File: config.mk
export PLATFORM = ihp-sg13g2
export DESIGN_NAME = dp_multicycle_ctrl_flat
export DESIGN_NICKNAME = d
export VERILOG_FILES = /design/src/rtl/dp_multicycle_ctrl_if.sv /design/src/rtl/dp_multicycle_ctrl.sv /design/src/flat_wrapper.sv
export SDC_FILE = /design/constraint.sdc
export NUM_CORES = 1
export LEC_CHECK = 0
export BUFFER_PORTS_ARGS = -buffer_cell sg13g2_buf_2
export CELL_PAD_IN_SITES_DETAIL_PLACEMENT = 1
export CELL_PAD_IN_SITES_GLOBAL_PLACEMENT = 2
export CORE_ASPECT_RATIO = 1.1
export CORE_MARGIN = 20
export CORE_UTILIZATION = 34
export CTS_CLUSTER_DIAMETER = 120
export DETAILED_ROUTE_END_ITERATION = 8
export GPL_ROUTABILITY_DRIVEN = 0
export GPL_TIMING_DRIVEN = 0
export PLACE_DENSITY = 0.92
export SLEW_MARGIN = 20
export SYNTH_ARGS = -nofsm -noshare
export SYNTH_HDL_FRONTEND = slang
export SYNTH_SLANG_ARGS = --single-unit
File: constraint.sdc
create_clock -name clk -period 1.3 [get_ports clk]
set_input_delay 0.195 -clock clk [delete_from_list [all_inputs] [get_ports clk]]
set_output_delay 0.195 -clock clk [all_outputs]
set_load 0.005 [all_outputs]
File: src/rtl/dp_multicycle_ctrl_if.sv
// Bundle between the multi-cycle sequencer and the data-processing path:
// instruction-memory fetch handshake, decoder status inputs and datapath enable strobes.
interface dp_multicycle_ctrl_if;
  // Fetch handshake: imem_req stays high for every FETCH cycle until imem_ack
  // is seen. The instruction word is taken in the cycle where imem_req and
  // imem_ack are both high. imem_ack is ignored outside FETCH.
  logic imem_req;
  logic imem_ack;

  // Decoder status for the instruction held in the IR.
  logic und_ins;
  logic ttcc;
  logic s_bit;
  logic cond_ok;

  // One-cycle datapath enables.
  logic ir_we;
  logic pc_we;
  logic rf_rd;
  logic sh_en;
  logic alu_en;
  logic rf_we;
  logic flags_we;

  modport master (
    output imem_req,
    input  imem_ack,
    input  und_ins,
    input  ttcc,
    input  s_bit,
    input  cond_ok,
    output ir_we,
    output pc_we,
    output rf_rd,
    output sh_en,
    output alu_en,
    output rf_we,
    output flags_we
  );

  modport slave (
    input  imem_req,
    output imem_ack,
    output und_ins,
    output ttcc,
    output s_bit,
    output cond_ok,
    input  ir_we,
    input  pc_we,
    input  rf_rd,
    input  sh_en,
    input  alu_en,
    input  rf_we,
    input  flags_we
  );
endinterface

File: src/rtl/dp_multicycle_ctrl.sv
// Multi-cycle sequencer for the data-processing path: fetch, decode, register read,
// shift/ALU, writeback, with fetch timeout, trap handling and a retired-instruction counter.
module dp_multicycle_ctrl #(
  parameter int unsigned FETCH_TIMEOUT = 15,
  parameter int unsigned CNT_W         = 16
) (
  input  logic                 clk,
  input  logic                 rst,
  input  logic                 run,
  input  logic                 trap_clr,
  dp_multicycle_ctrl_if.master bus,
  output logic                 busy,
  output logic                 trap,
  output logic [1:0]           trap_cause,
  output logic [2:0]           state,
  output logic [CNT_W-1:0]     retired
);

  typedef enum logic [2:0] {
    S_IDLE   = 3'd0,
    S_FETCH  = 3'd1,
    S_DECODE = 3'd2,
    S_READ   = 3'd3,
    S_EXEC   = 3'd4,
    S_WB     = 3'd5,
    S_TRAP   = 3'd6,
    S_BAD    = 3'd7
  } state_t;

  localparam logic [1:0] CAUSE_NONE = 2'b00;
  localparam logic [1:0] CAUSE_UND  = 2'b01;
  localparam logic [1:0] CAUSE_TO   = 2'b10;

  // The counter value seen in the last permitted FETCH cycle.
  localparam logic [7:0] WAIT_LAST = 8'(FETCH_TIMEOUT - 1);

  state_t     cur_state;
  state_t     nxt_state;
  logic [7:0] wait_cnt;
  logic [7:0] wait_nxt;
  logic       ret_inc;
  logic [1:0] cause_set;
  logic       trap_release;

  logic imem_req_c;
  logic ir_we_c;
  logic pc_we_c;
  logic rf_rd_c;
  logic sh_en_c;
  logic alu_en_c;
  logic rf_we_c;
  logic flags_we_c;

  always_ff @(posedge clk) begin
    if (rst) begin
      cur_state  <= S_IDLE;
      wait_cnt   <= 8'd0;
      retired    <= '0;
      trap       <= 1'b0;
      trap_cause <= CAUSE_NONE;
    end else begin
      cur_state <= nxt_state;
      wait_cnt  <= wait_nxt;
      if (ret_inc) begin
        retired <= retired + 1'b1;
      end
      if (cause_set != CAUSE_NONE) begin
        trap       <= 1'b1;
        trap_cause <= cause_set;
      end else if (trap_release) begin
        trap       <= 1'b0;
        trap_cause <= CAUSE_NONE;
      end
    end
  end

  always_comb begin
    nxt_state    = cur_state;
    wait_nxt     = wait_cnt;
    ret_inc      = 1'b0;
    cause_set    = CAUSE_NONE;
    trap_release = 1'b0;
    imem_req_c   = 1'b0;
    ir_we_c      = 1'b0;
    pc_we_c      = 1'b0;
    rf_rd_c      = 1'b0;
    sh_en_c      = 1'b0;
    alu_en_c     = 1'b0;
    rf_we_c      = 1'b0;
    flags_we_c   = 1'b0;

    unique case (cur_state)
      S_IDLE: begin
        wait_nxt = 8'd0;
        if (run) begin
          nxt_state = S_FETCH;
        end
      end

      S_FETCH: begin
        imem_req_c = 1'b1;
        // An ack in the final permitted cycle still wins over the timeout.
        if (bus.imem_ack) begin
          ir_we_c   = 1'b1;
          pc_we_c   = 1'b1;
          wait_nxt  = 8'd0;
          nxt_state = S_DECODE;
        end else if (wait_cnt >= WAIT_LAST) begin
          wait_nxt  = 8'd0;
          cause_set = CAUSE_TO;
          nxt_state = S_TRAP;
        end else begin
          wait_nxt = 8'(wait_cnt + 8'd1);
        end
      end

      S_DECODE: begin
        if (bus.und_ins) begin
          cause_set = CAUSE_UND;
          nxt_state = S_TRAP;
        end else if (!bus.cond_ok) begin
          ret_inc   = 1'b1;
          nxt_state = run ? S_FETCH : S_IDLE;
        end else begin
          nxt_state = S_READ;
        end
      end

      S_READ: begin
        rf_rd_c   = 1'b1;
        nxt_state = S_EXEC;
      end

      S_EXEC: begin
        sh_en_c   = 1'b1;
        alu_en_c  = 1'b1;
        nxt_state = S_WB;
      end

      S_WB: begin
        // Compare/test ops only update flags; they never write a register.
        rf_we_c    = ~bus.ttcc;
        flags_we_c = bus.s_bit | bus.ttcc;
        ret_inc    = 1'b1;
        nxt_state  = run ? S_FETCH : S_IDLE;
      end

      S_TRAP: begin
        if (trap_clr) begin
          trap_release = 1'b1;
          nxt_state    = S_IDLE;
        end
      end

      default: begin
        nxt_state = S_IDLE;
      end
    endcase
  end

  // Strobes are held low while rst is high so a reset landing mid-instruction
  // can never leak a write into the datapath.
  assign bus.imem_req = imem_req_c & ~rst;
  assign bus.ir_we    = ir_we_c    & ~rst;
  assign bus.pc_we    = pc_we_c    & ~rst;
  assign bus.rf_rd    = rf_rd_c    & ~rst;
  assign bus.sh_en    = sh_en_c    & ~rst;
  assign bus.alu_en   = alu_en_c   & ~rst;
  assign bus.rf_we    = rf_we_c    & ~rst;
  assign bus.flags_we = flags_we_c & ~rst;

  assign busy  = (cur_state != S_IDLE);
  assign state = cur_state;

endmodule

File: src/flat_wrapper.sv
// flat-port wrapper written by rule: the top's interface ports become plain ports
module dp_multicycle_ctrl_flat 
#(
  parameter int unsigned FETCH_TIMEOUT = 15,
  parameter int unsigned CNT_W         = 16
)
  (clk, rst, run, trap_clr, busy, trap, trap_cause, state, retired, bus_imem_req, bus_imem_ack, bus_und_ins, bus_ttcc, bus_s_bit, bus_cond_ok, bus_ir_we, bus_pc_we, bus_rf_rd, bus_sh_en, bus_alu_en, bus_rf_we, bus_flags_we);
  dp_multicycle_ctrl_if bus_i ();
  input  logic clk;
  input  logic rst;
  input  logic run;
  input  logic trap_clr;
  output logic busy;
  output logic trap;
  output logic [1:0] trap_cause;
  output logic [2:0] state;
  output logic [CNT_W-1:0] retired;
  output wire logic [$bits(bus_i.imem_req)-1:0] bus_imem_req;
  input wire logic [$bits(bus_i.imem_ack)-1:0] bus_imem_ack;
  input wire logic [$bits(bus_i.und_ins)-1:0] bus_und_ins;
  input wire logic [$bits(bus_i.ttcc)-1:0] bus_ttcc;
  input wire logic [$bits(bus_i.s_bit)-1:0] bus_s_bit;
  input wire logic [$bits(bus_i.cond_ok)-1:0] bus_cond_ok;
  output wire logic [$bits(bus_i.ir_we)-1:0] bus_ir_we;
  output wire logic [$bits(bus_i.pc_we)-1:0] bus_pc_we;
  output wire logic [$bits(bus_i.rf_rd)-1:0] bus_rf_rd;
  output wire logic [$bits(bus_i.sh_en)-1:0] bus_sh_en;
  output wire logic [$bits(bus_i.alu_en)-1:0] bus_alu_en;
  output wire logic [$bits(bus_i.rf_we)-1:0] bus_rf_we;
  output wire logic [$bits(bus_i.flags_we)-1:0] bus_flags_we;
  assign bus_imem_req = bus_i.imem_req;
  assign bus_i.imem_ack = bus_imem_ack;
  assign bus_i.und_ins = bus_und_ins;
  assign bus_i.ttcc = bus_ttcc;
  assign bus_i.s_bit = bus_s_bit;
  assign bus_i.cond_ok = bus_cond_ok;
  assign bus_ir_we = bus_i.ir_we;
  assign bus_pc_we = bus_i.pc_we;
  assign bus_rf_rd = bus_i.rf_rd;
  assign bus_sh_en = bus_i.sh_en;
  assign bus_alu_en = bus_i.alu_en;
  assign bus_rf_we = bus_i.rf_we;
  assign bus_flags_we = bus_i.flags_we;
  dp_multicycle_ctrl #(.FETCH_TIMEOUT(FETCH_TIMEOUT), .CNT_W(CNT_W)) u_core (.clk(clk), .rst(rst), .run(run), .trap_clr(trap_clr), .bus(bus_i), .busy(busy), .trap(trap), .trap_cause(trap_cause), .state(state), .retired(retired));
endmodule
==> qor.yml, run 1 <==
synthCells: 183
core_area_um2: 7880
critical-path-slowest-cell: "dfrbpq_2"
path_cells: "buf_8 > buf_4 > nor3_2 > a22oi_1 > buf_4 > buf_8 > buf_8 > buf_4 > or3_1 > a21oi_1"
diodes: 0
worst-slew-pin-transition_ps: 186
syn2layout_area_growth_pct: 27.5
wirelength_mm: 6.49
seqPwrFrac_pct: 59.9
fanout_violations: 0
leakagePower_uw: 0.253
power.share.clock_pct: 17.3
r2r_slack_ps: 70
clock_skew_ps: 7.34
finalCritPeriodShare_pct: 94.4
antenna_found_initial: 0
fin_nets: 275
vias: 1458
hold_violations: 0
cp_data_required_time_ps: 1370
crit_fanout: 8
yosys.cell_types.count: 31
critPathMaxStageDelay_ps: 200
combPwrFrac_pct: 22.8
drt_pass1_iterations: 4
critPathCaptureType: "flop"
route.detailed.drc: 0
htree_levels: 2
whs_ps: 221
reg2reg_to: "u_core.retired[9]$_SDFFE_PP0P_"
start_util_pct: 36.2
cts.sinks: 26
ir_drop_uv: 3720
drt_iter0_markers: 70
fp-row-count: 24
syn_area_per_cell_um2: 15.6
cts_tree: "done"
grt-ovfl-total: 0
cp-startpoint: "u_core.state[0]$_SDFFE_PP0P_"
pin_count: 40
fin_util_pct: 46.2
postRouteAntennaNets: 0
swShare_pct: 22.8
viasPerCell: 5.48
cts_buffer_depth: 2
die_y_um: 136
taps: 0
grt_pass1_vias: 1587
clkTransAtPathRegs_ps: 50
p_switching_uw: 448
slew_headroom_pct: 92.6
holdBufCountCts: 0
finalMaxSlewViolations: 0
max_freq_mhz: 815
drive_above_1_share_pct: 27.1
seq_area_frac_synth_pct: 44.6
cts_buffers: 5
synth_seq_cells: 26
dp_hpwl_mm: 5.17
die_x_um: 127
worstPathArrival_ps: 1300
die_area_um2: 17300
num-fill-cells: 592
rr_worst_depth: 10
cts_root_buf: "buf_4"
grt_pass1_wl_mm: 10.3
reg2reg_from: "u_core.state[0]$_SDFFE_PP0P_"
hp-class: "in2reg"
crit_end: "u_core.retired[9]$_SDFFE_PP0P_"
post_drt_wl_per_cell_um: 24.4
insertion_delay_ps: 200
path_class: "reg2reg"
fin_crit_ps: 1230
critPathLaunchType: "flop"
status: "complete, no violations"
hold_path_depth: 4
setup_violations: 0
cap_violations: 0
cellPowerDensity_nw_per_um2: 540
grt_max_degree: 9
yosysWarnings: 1
syn-cell-area_um2: 2850
grt_use_total_pct: 5.39
p_int_uw: 1510
port_buffers: 38
-- logic make-up (layout without fill, tap and decap cells) --
logic type             count (synthesis)  count (layout)  share of synthesized area (%)
AO/OA/AOI/OAI                         39              39                           13.0
multiplexers                           3               3                           1.91
XOR/XNOR                               4               4                           2.03
flip-flops                            26              26                           44.6
other                                  1              26                          0.254
buffers and inverters                 20              78                           7.12
AND/OR/NAND/NOR                       90              90                           31.0
-- per-stage QoR --
stage | std cells | setup TNS (ps) | setup slack (ps) | area [um^2] | power [uW]
2_1_floorplan | 208 | 0 | 330 | 3040 | 1440
3_3_place_gp | 246 | 0 | 226 | 3380 | 1570
3_5_place_dp | 257 | -2970 | -285 | 3460 | 1600
4_1_cts | 264 | 0 | 13.6 | 3590 | 1960
5_1_grt | 266 | -0.660 | -0.660 | 3640 | 2060
6_report | 266 | 0 | 72.7 | 3640 | 1960
-- Yosys cell counts, drive strengths merged --
| cell type | count | area share, % |
|---|---|---|
| nand2 | 11 | 2.8 |
| and3 | 1 | 0.45 |
| inv | 6 | 1.1 |
| a21o | 1 | 0.45 |
| nor2 | 16 | 4.2 |
| buf | 14 | 6.0 |
| dfrbpq | 26 | 45 |
| a22oi | 5 | 1.9 |
| and2 | 6 | 1.9 |
| xnor2 | 1 | 0.51 |
| mux2 | 3 | 1.9 |
| nor2b | 8 | 2.8 |
| a21oi | 16 | 5.1 |
| or4 | 3 | 1.5 |
| nand4 | 9 | 3.4 |
| nand2b | 1 | 0.32 |
| and4 | 3 | 1.5 |
| nand3 | 11 | 3.5 |
| o21ai | 16 | 5.1 |
| xor2 | 3 | 1.5 |
| or2 | 2 | 0.64 |
| a221oi | 1 | 0.51 |
| or3 | 11 | 4.9 |
| nor3 | 8 | 3.1 |
| tiehi | 1 | 0.25 |
-- sequential cells by signal (all words and copies together), names as in the netlist --
register	cells
u_core.state	3
u_core.trap	1
u_core.retired	16
u_core.trap_cause	2
u_core.wait_cnt	4
-- how the worst min path moves through the flow --
stage | startpoint | end | slack [ps]
3_3_place_gp | u_core.wait_cnt[3]$_SDFFE_PP0P_ | u_core.wait_cnt[3]$_SDFFE_PP0P_ | 280
2_1_floorplan | u_core.wait_cnt[3]$_SDFFE_PP0P_ | u_core.wait_cnt[3]$_SDFFE_PP0P_ | 270
5_1_grt | trap_clr | u_core.state[2]$_SDFFE_PP0P_ | 240
6_report | bus_imem_ack | u_core.state[0]$_SDFFE_PP0P_ | 220
3_5_place_dp | u_core.wait_cnt[3]$_SDFFE_PP0P_ | u_core.wait_cnt[3]$_SDFFE_PP0P_ | 290
4_1_cts | bus_imem_ack | u_core.state[0]$_SDFFE_PP0P_ | 210
-- power groups by stage --
| stage | Combinational (uW) | Sequential, uW | Clock, uW |
|---|---|---|---|
| global placement | 383 | 1190 | 0 |
| finish | 448 | 1180 | 339 |
| floorplan | 259 | 1180 | 0 |
| detailed placement | 407 | 1190 | 0 |
| CTS | 433 | 1170 | 356 |
| global route | 493 | 1180 | 382 |
-- critical path: cells and delay by family (launching register included) --
kind	cells	cell delay (ps)
compound gates	2	150
flops	1	200
buf+inv	6	510
simple gates	2	240
-- what timing repair did --
item	4_1_cts	5_1_grt
setup buffers	0	2
gates resized for setup	13	8
cloned	0	0
endpoints found under the setup margin	20	15
endpoints found under the hold margin	0	0
-- metal layers --
metal / routed length [um] / part of all wire (%) / up-vias / track usage, %
Metal4: 123 / 1.9 / 0 / 0
Metal3: 2660 / 41 / 24 / 7.64
Metal2: 3700 / 57 / 628 / 14.8
Metal1: - / - / 806 / -
Metal5: 0 / 0 / - / 0
-- area by class of cell --
type	instances	area, um^2	share of cell area, %
inverters	6	32.7	0.898
clock buffers	5	72.6	2.00
tie cells	26	189	5.19
multi-input cells	136	1380	38.1
plain buffers	14	171	4.69
repair buffers	51	499	13.7
clock inverters	2	10.9	0.299
flip-flops and latches	26	1280	35.2
-- cell usage in the layout (no fill, tap or decap), drive strengths merged --
cell type  netlist  routed
a21o             1       1
or4              3       3
or3             11      11
and3             1       1
nand2           11      11
nand4            9       9
a221oi           1       1
nor3             8       8
nand3           11      11
xor2             3       3
nor2b            8       8
mux2             3       3
dfrbpq          26      26
a21oi           16      16
inv              6       8
and2             6       6
and4             3       3
buf             14      70
a22oi            5       5
nor2            16      16
or2              2       2
tiehi            1      26
xnor2            1       1
o21ai           16      16
nand2b           1       1
Power figures use the tool's default switching activity.
==> run 2, diff against run 1 <==
- ABC_AREA: unset -> 1
- CORE_UTILIZATION: 34 -> 32
- PLACE_DENSITY: 0.92 -> 0.93
==> qor.yml, run 2 <==
diodes: 0  # unchanged
final_common_cell: "buf_2"
route.detailed.drc: 0  # unchanged
reg2reg_to: "u_core.retired[13]$_SDFFE_PP0P_"
pre_cts_ws_ps: -355  # -69.8 ps
fp-row-count: 23  # -4.2%
vias: 1334  # -8.5%
leakagePower_uw: 0.220  # -13%
drive_above_1_share_pct: 27.6  # +0.51 points
synth_top_area_share_pct: 53.3  # +8.6 points
clkTransAtPathRegs_ps: 50  # about the same
die_area_um2: 16000  # -7.7%
port_buffers: 39  # +2.6%
drt_pass1_iterations: 4  # unchanged
r2r_slack_ps: -80  # -150 ps
layout_setup_ws_ps: -76.2  # -149 ps
critPathCaptureType: "flop"
finalCritPeriodShare_pct: 106  # +11 points
finalMaxSlewViolations: 0  # unchanged
die_y_um: 131  # -4.0%
largest_register: "u_core.retired"
core_area_um2: 7140  # -9.5%
grt_pass1_wl_mm: 9.16  # -11%
holdBufCountCts: 0  # unchanged
layout_common_cells: "44 x buf_2, 34 x buf_1, 31 x nor2_1"
synth_commonest_cells: "34 x nor2_1, 26 x dfrbpq_1, 21 x inv_1"
ir_drop_uv: 3140  # -16%
min_from: "trap_clr"
cp_data_required_time_ps: 1370  # about the same
cellPowerDensity_nw_per_um2: 556  # +3.1%
cap_violations: 0  # unchanged
cts.sinks: 26  # unchanged
cts_tree: "done"
setup_violations: 6  # +6
cts_buffer_depth: 2  # unchanged
taps: 0  # unchanged
grt_setup_unrepaired: "true"
path_cells: "nand3_1 > nor2_1 > nand4_1 > nor3_2 > nand3_1 > buf_2 > nor2_2 > and2_1 > nor2_2 > nor3_2"
pin_count: 40  # unchanged
seq_area_frac_synth_pct: 53.3  # +8.6 points
wirelength_metal2_mm: 3.31  # -11%
critical-path-slowest-cell: "dfrbpq_1"
worst_hold_path.endpoint: "u_core.state[1]$_SDFFE_PP0P_"
crit_fanout: 4  # -4
htree_levels: 2  # unchanged
violations: "setup timing"
wirelength_mm: 5.77  # -11%
hold_violations: 0  # unchanged
syn2layout_area_growth_pct: 40.5
antenna_found_initial: 0  # unchanged
synthCells: 165  # -9.8%
cts_buffers: 5  # unchanged
hold_path_depth: 4  # unchanged
reg2reg_from: "u_core.retired[0]$_SDFFE_PP0P_"
critPathLaunchType: "flop"
syn_area_per_cell_um2: 14.5  # -7.1%
max_freq_mhz: 727  # -11%
cts_root_buf: "buf_4"
largest_reg_flops: 16  # unchanged
grt_pass1_vias: 1427  # -10%
yosys.cell_types.count: 22  # -29%
worstPathArrival_ps: 1440  # +140 ps
wl_metal3_mm: 2.36  # -11%
fin_nets: 281  # +2.2%
synth_seq_cells: 26  # unchanged
post_drt_wl_per_cell_um: 21.2  # -13%
clock_skew_ps: 2.70  # -4.64 ps
dp_hpwl_mm: 4.26  # -18%
path_class: "reg2reg"
postRouteAntennaNets: 0  # unchanged
fanout_violations: 0  # unchanged
synth_largest_area_cell: "dfrbpq_1"
grt_max_degree: 9  # unchanged
viasPerCell: 4.90  # -11%
grt_use_total_pct: 5.16  # -0.22 points
yosysMostFrequentCell: "nor2_1"
synth_area_leaders: "dfrbpq_1 53%, nor2_1 10%, nor3_1 6.8%"
yosysWarnings: 1  # unchanged
tns_ps: -290  # -290 ps
worst-slew-pin-transition_ps: 261  # +74.2 ps
grt-ovfl-total: 0  # unchanged
wl_metal4_um: 95  # -23%
die_x_um: 122  # -3.9%
fin_crit_ps: 1380  # +149 ps
slew_headroom_pct: 89.6  # -3.0 points
drt_iter0_markers: 55  # -21%
critPathMaxStageDelay_ps: 220  # +20 ps
insertion_delay_ps: 190  # about the same
rr_worst_depth: 10  # unchanged
ys.flop_type: "dfrbpq_1"
hp-class: "in2reg"
status: "complete, but fails checks"
start_util_pct: 33.5  # -2.7 points
syn-cell-area_um2: 2390  # -16%
[run 2: cell types whose count changed after synthesis, moves of 4 or more]
cell / change
a21oi_1: -8
a22oi_1: -4
buf_2: -4
buf_4: -4
inv_1: +15
nand2_1: +6
nand4_1: -8
nor2_1: +19
nor3_1: +12
o21ai_1: -10
or3_1: -11
[run 2: power by group]
part / switching [uW] / internal [uW]
Sequential: 32.3 / 1150
Clock: 172 / 147
Combinational: 207 / 164
[run 2: kinds of logic after synthesis]
| kind of cell | count (synthesis) | synth area share, % |
|---|---|---|
| AND/OR/NAND/NOR | 96 | 33.6 |
| flip-flops | 26 | 53.3 |
| buffers and inverters | 26 | 6.45 |
| AO/OA/AOI/OAI | 15 | 5.76 |
| XOR/XNOR | 1 | 0.607 |
| other | 1 | 0.303 |
[run 2: final cells by class]
class	instances	area [um^2]
tie cells	26	189
fillers	558	3780
clock inverters	2	10.9
flip-flops and latches	26	1280
inverters	22	134
repair buffers	75	640
plain buffers	4	29.0
multi-input cells	112	1010
clock buffers	5	72.6
[run 2: what timing repair did]
item / CTS / global route
pin swaps: 9 / 11
setup endpoints to repair: 6 / 19
gates cloned: 0 / 0
setup buffers: 62 / 14
resized for setup: 9 / 15
hold endpoints to repair: 0 / 0
[run 2: per-layer routing]
layer / GRT usage [%] / part of all wire (%)
Metal2: 14.0 / 57
Metal3: 7.54 / 41
Metal4: 0 / 1.6
Metal5: 0 / 0
[run 2: stage by stage]
step / hold WS [ps] / util (%) / instances / area (um^2) / total power (uW)
final: 243 / 47.1 / 272 / 3360 / 1870
after global routing: 247 / 47.1 / 272 / 3360 / 1970
after CTS: 239 / 47.0 / 278 / 3350 / 1870
after detailed placement: 307 / 41.3 / 231 / 2950 / 1470
after global placement: 281 / 41.1 / 229 / 2930 / 1470
after floorplan: 268 / - / 190 / 2580 / 1350
[run 2: how the worst max path moves through the flow]
stage,to,depth (start not counted),start
final,u_core.retired[13]$_SDFFE_PP0P_,10,u_core.retired[0]$_SDFFE_PP0P_
after floorplan,u_core.retired[15]$_SDFFE_PP0P_,11,u_core.state[1]$_SDFFE_PP0P_
after global placement,u_core.retired[15]$_SDFFE_PP0P_,11,bus_und_ins
after CTS,u_core.retired[13]$_SDFFE_PP0P_,12,u_core.state[1]$_SDFFE_PP0P_
after global routing,u_core.retired[13]$_SDFFE_PP0P_,12,u_core.state[1]$_SDFFE_PP0P_
after detailed placement,u_core.retired[15]$_SDFFE_PP0P_,11,bus_und_ins
[run 2: worst max-delay path: cells and delay by family, from the launching register on]
family / cells / cell delay [ps]
and+or+nand+nor: 9 / 900
DFF: 1 / 220
buffers and inverters: 1 / 110
==> run 3, diff against run 2 <==
- PLACE_DENSITY: 0.93 -> unset
- PLACE_DENSITY_LB_ADDON: unset -> 0.1
==> qor.yml, run 3 (synthesis results as in run 2) <==
status: "complete, but fails checks"
violations: "setup timing"
taps: 0  # unchanged
slew_headroom_pct: 89.3  # -0.33 points
cellPowerDensity_nw_per_um2: 566  # +1.7%
pre_cts_ws_ps: -417  # -62.3 ps
die_x_um: 122  # unchanged
route.detailed.drc: 0  # unchanged
finalMaxSlewViolations: 0  # unchanged
path_cells: "inv_4 > nor2_2 > nand3_1 > nand2_2 > nand4_1 > nor3_2 > nand3_1 > buf_4 > nor3_2 > buf_1 > o21ai_1 > nor2b_1"
viasPerCell: 4.85  # -1.1%
wirelength_mm: 5.60  # -2.8%
setup_violations: 5  # -1
fp-row-count: 23  # unchanged
finalCritPeriodShare_pct: 113  # +7.0 points
largest_reg_flops: 16  # unchanged
pin_count: 40  # unchanged
grt_use_total_pct: 5.17  # +0.0063 points
die_y_um: 131  # unchanged
drive_above_1_share_pct: 25.9  # -1.7 points
post_drt_wl_per_cell_um: 21.3  # +0.48%
diodes: 0  # unchanged
fin_crit_ps: 1470  # +90.6 ps
cts_buffers: 5  # unchanged
path_class: "reg2reg"
critPathMaxStageDelay_ps: 210  # about the same
layout_common_cells: "40 x buf_2, 29 x nor2_1, 29 x buf_1"
drt_iter0_markers: 73  # +33%
num-fill-cells: 544  # -2.5%
port_buffers: 39  # unchanged
dp_hpwl_mm: 4.44  # +4.2%
clock_skew_ps: 3.63  # +0.933 ps
die_area_um2: 16000  # unchanged
core_area_um2: 7140  # unchanged
hp-class: "in2reg"
vias: 1276  # -4.3%
cts_root_buf: "buf_4"
critical-path-slowest-cell: "dfrbpq_2"
layout_setup_ws_ps: -167  # -90.6 ps
final_common_cell: "buf_2"
cp_data_required_time_ps: 1380  # about the same
drt_pass1_iterations: 4  # unchanged
grt_max_degree: 9  # unchanged
grt_setup_unrepaired: "true"
multi_input_area_um2: 1000  # -0.18%
grt_pass1_wl_mm: 9.07  # -0.94%
syn2layout_area_growth_pct: 36.9
fin_util_pct: 45.9  # -1.2 points
ir_drop_uv: 3800  # +21%
antenna_found_initial: 0  # unchanged
worst-slew-pin-transition_ps: 269  # +8.34 ps
r2r_slack_ps: -170  # -90 ps
hold_violations: 0  # unchanged
clkTransAtPathRegs_ps: 50  # about the same
holdBufCountCts: 0  # unchanged
critPathCaptureType: "flop"
grt_pass1_vias: 1375  # -3.6%
critPathBufInv: 3  # +2
insertion_delay_ps: 200  # about the same
ff_latch_area_um2: 1280  # +0.14%
crit_fanout: 4  # unchanged
critPathLaunchType: "flop"
cts_buffer_depth: 2  # unchanged
cap_violations: 0  # unchanged
max_freq_mhz: 682  # -6.2%
start_util_pct: 33.5  # unchanged
cp_top_family: "simple AND/OR/NAND/NOR gates"
cts_tree: "done"
postRouteAntennaNets: 0  # unchanged
fanout_violations: 0  # unchanged
leakagePower_uw: 0.226  # +2.6%
htree_levels: 2  # unchanged
worstPathArrival_ps: 1550  # +110 ps
fin_nets: 271  # -3.6%
cts.sinks: 26  # unchanged
grt-ovfl-total: 0  # unchanged
largest_register: "u_core.retired"
==> run 3: changes by cell type in the layout (fill, tap and decap cells not counted), moves of 2 or more <==
cell	previous run	this run
inv_1	18	21
buf_2	44	40
nor2_1	31	29
buf_1	34	29
inv_2	5	2
nor2_2	4	6
==> run 3: cell type report <==
type                            count  share of cell area (%)
Multi-Input combinational cell    112                    30.7
Tie cell                           26                    5.76
Clock buffer                        6                    2.44
Clock inverter                      2                   0.333
Buffer                              4                   0.887
Inverter                           22                    3.94
Timing Repair Buffer               65                    16.9
Sequential cell                    26                    39.1
==> run 3: path summary, 6_finish.rpt <==
kind,depth (start not counted),from,endpoint
worst max register to register,12,u_core.state[1]$_SDFFE_PP0P_,u_core.retired[14]$_SDFFE_PP0P_
worst min register to register,2,u_core.wait_cnt[3]$_SDFFE_PP0P_,u_core.wait_cnt[3]$_SDFFE_PP0P_
worst min-delay path,3,rst,u_core.retired[6]$_SDFFE_PP0P_
worst max-delay path,12,u_core.state[1]$_SDFFE_PP0P_,u_core.retired[14]$_SDFFE_PP0P_
==> run 3: power by group <==
part	internal [uW]	total, uW	switching (uW)
combinational	138	331	193
clock	156	345	189
sequential	1150	1180	28.6
==> run 3: tightest hold or removal path, cell delays in order <==
cell and delay [ps]:
buf_2 70, buf_1 100, nor3_1 50
==> run 3: per-stage QoR <==
stage | hold WS [ps] | cell area [um^2] | total power, uW | std cells | setup TNS [ps]
2_1_floorplan | 268 | 2580 | 1350 | 190 | -80.2
4_1_cts | 227 | 3270 | 1870 | 266 | -1310
6_report | 239 | 3270 | 1850 | 263 | -483
5_1_grt | 237 | 3270 | 1940 | 263 | -1160
3_5_place_dp | 290 | 2950 | 1480 | 231 | -1790
3_3_place_gp | 284 | 2930 | 1470 | 229 | -1180
==> run 3: layer usage <==
metal,GRT usage [%],vias up,routed length (um)
Metal2,14.6,548,3450
Metal5,0,-,0
Metal3,7.09,6,2100
Metal4,0,0,56
Metal1,-,722,-
==> run 3: repair_timing <==
item / in CTS / in global routing
pin swaps: 11 / 14
setup endpoints to repair: 6 / 19
gates resized for setup: 7 / 9
setup buffers: 28 / 3
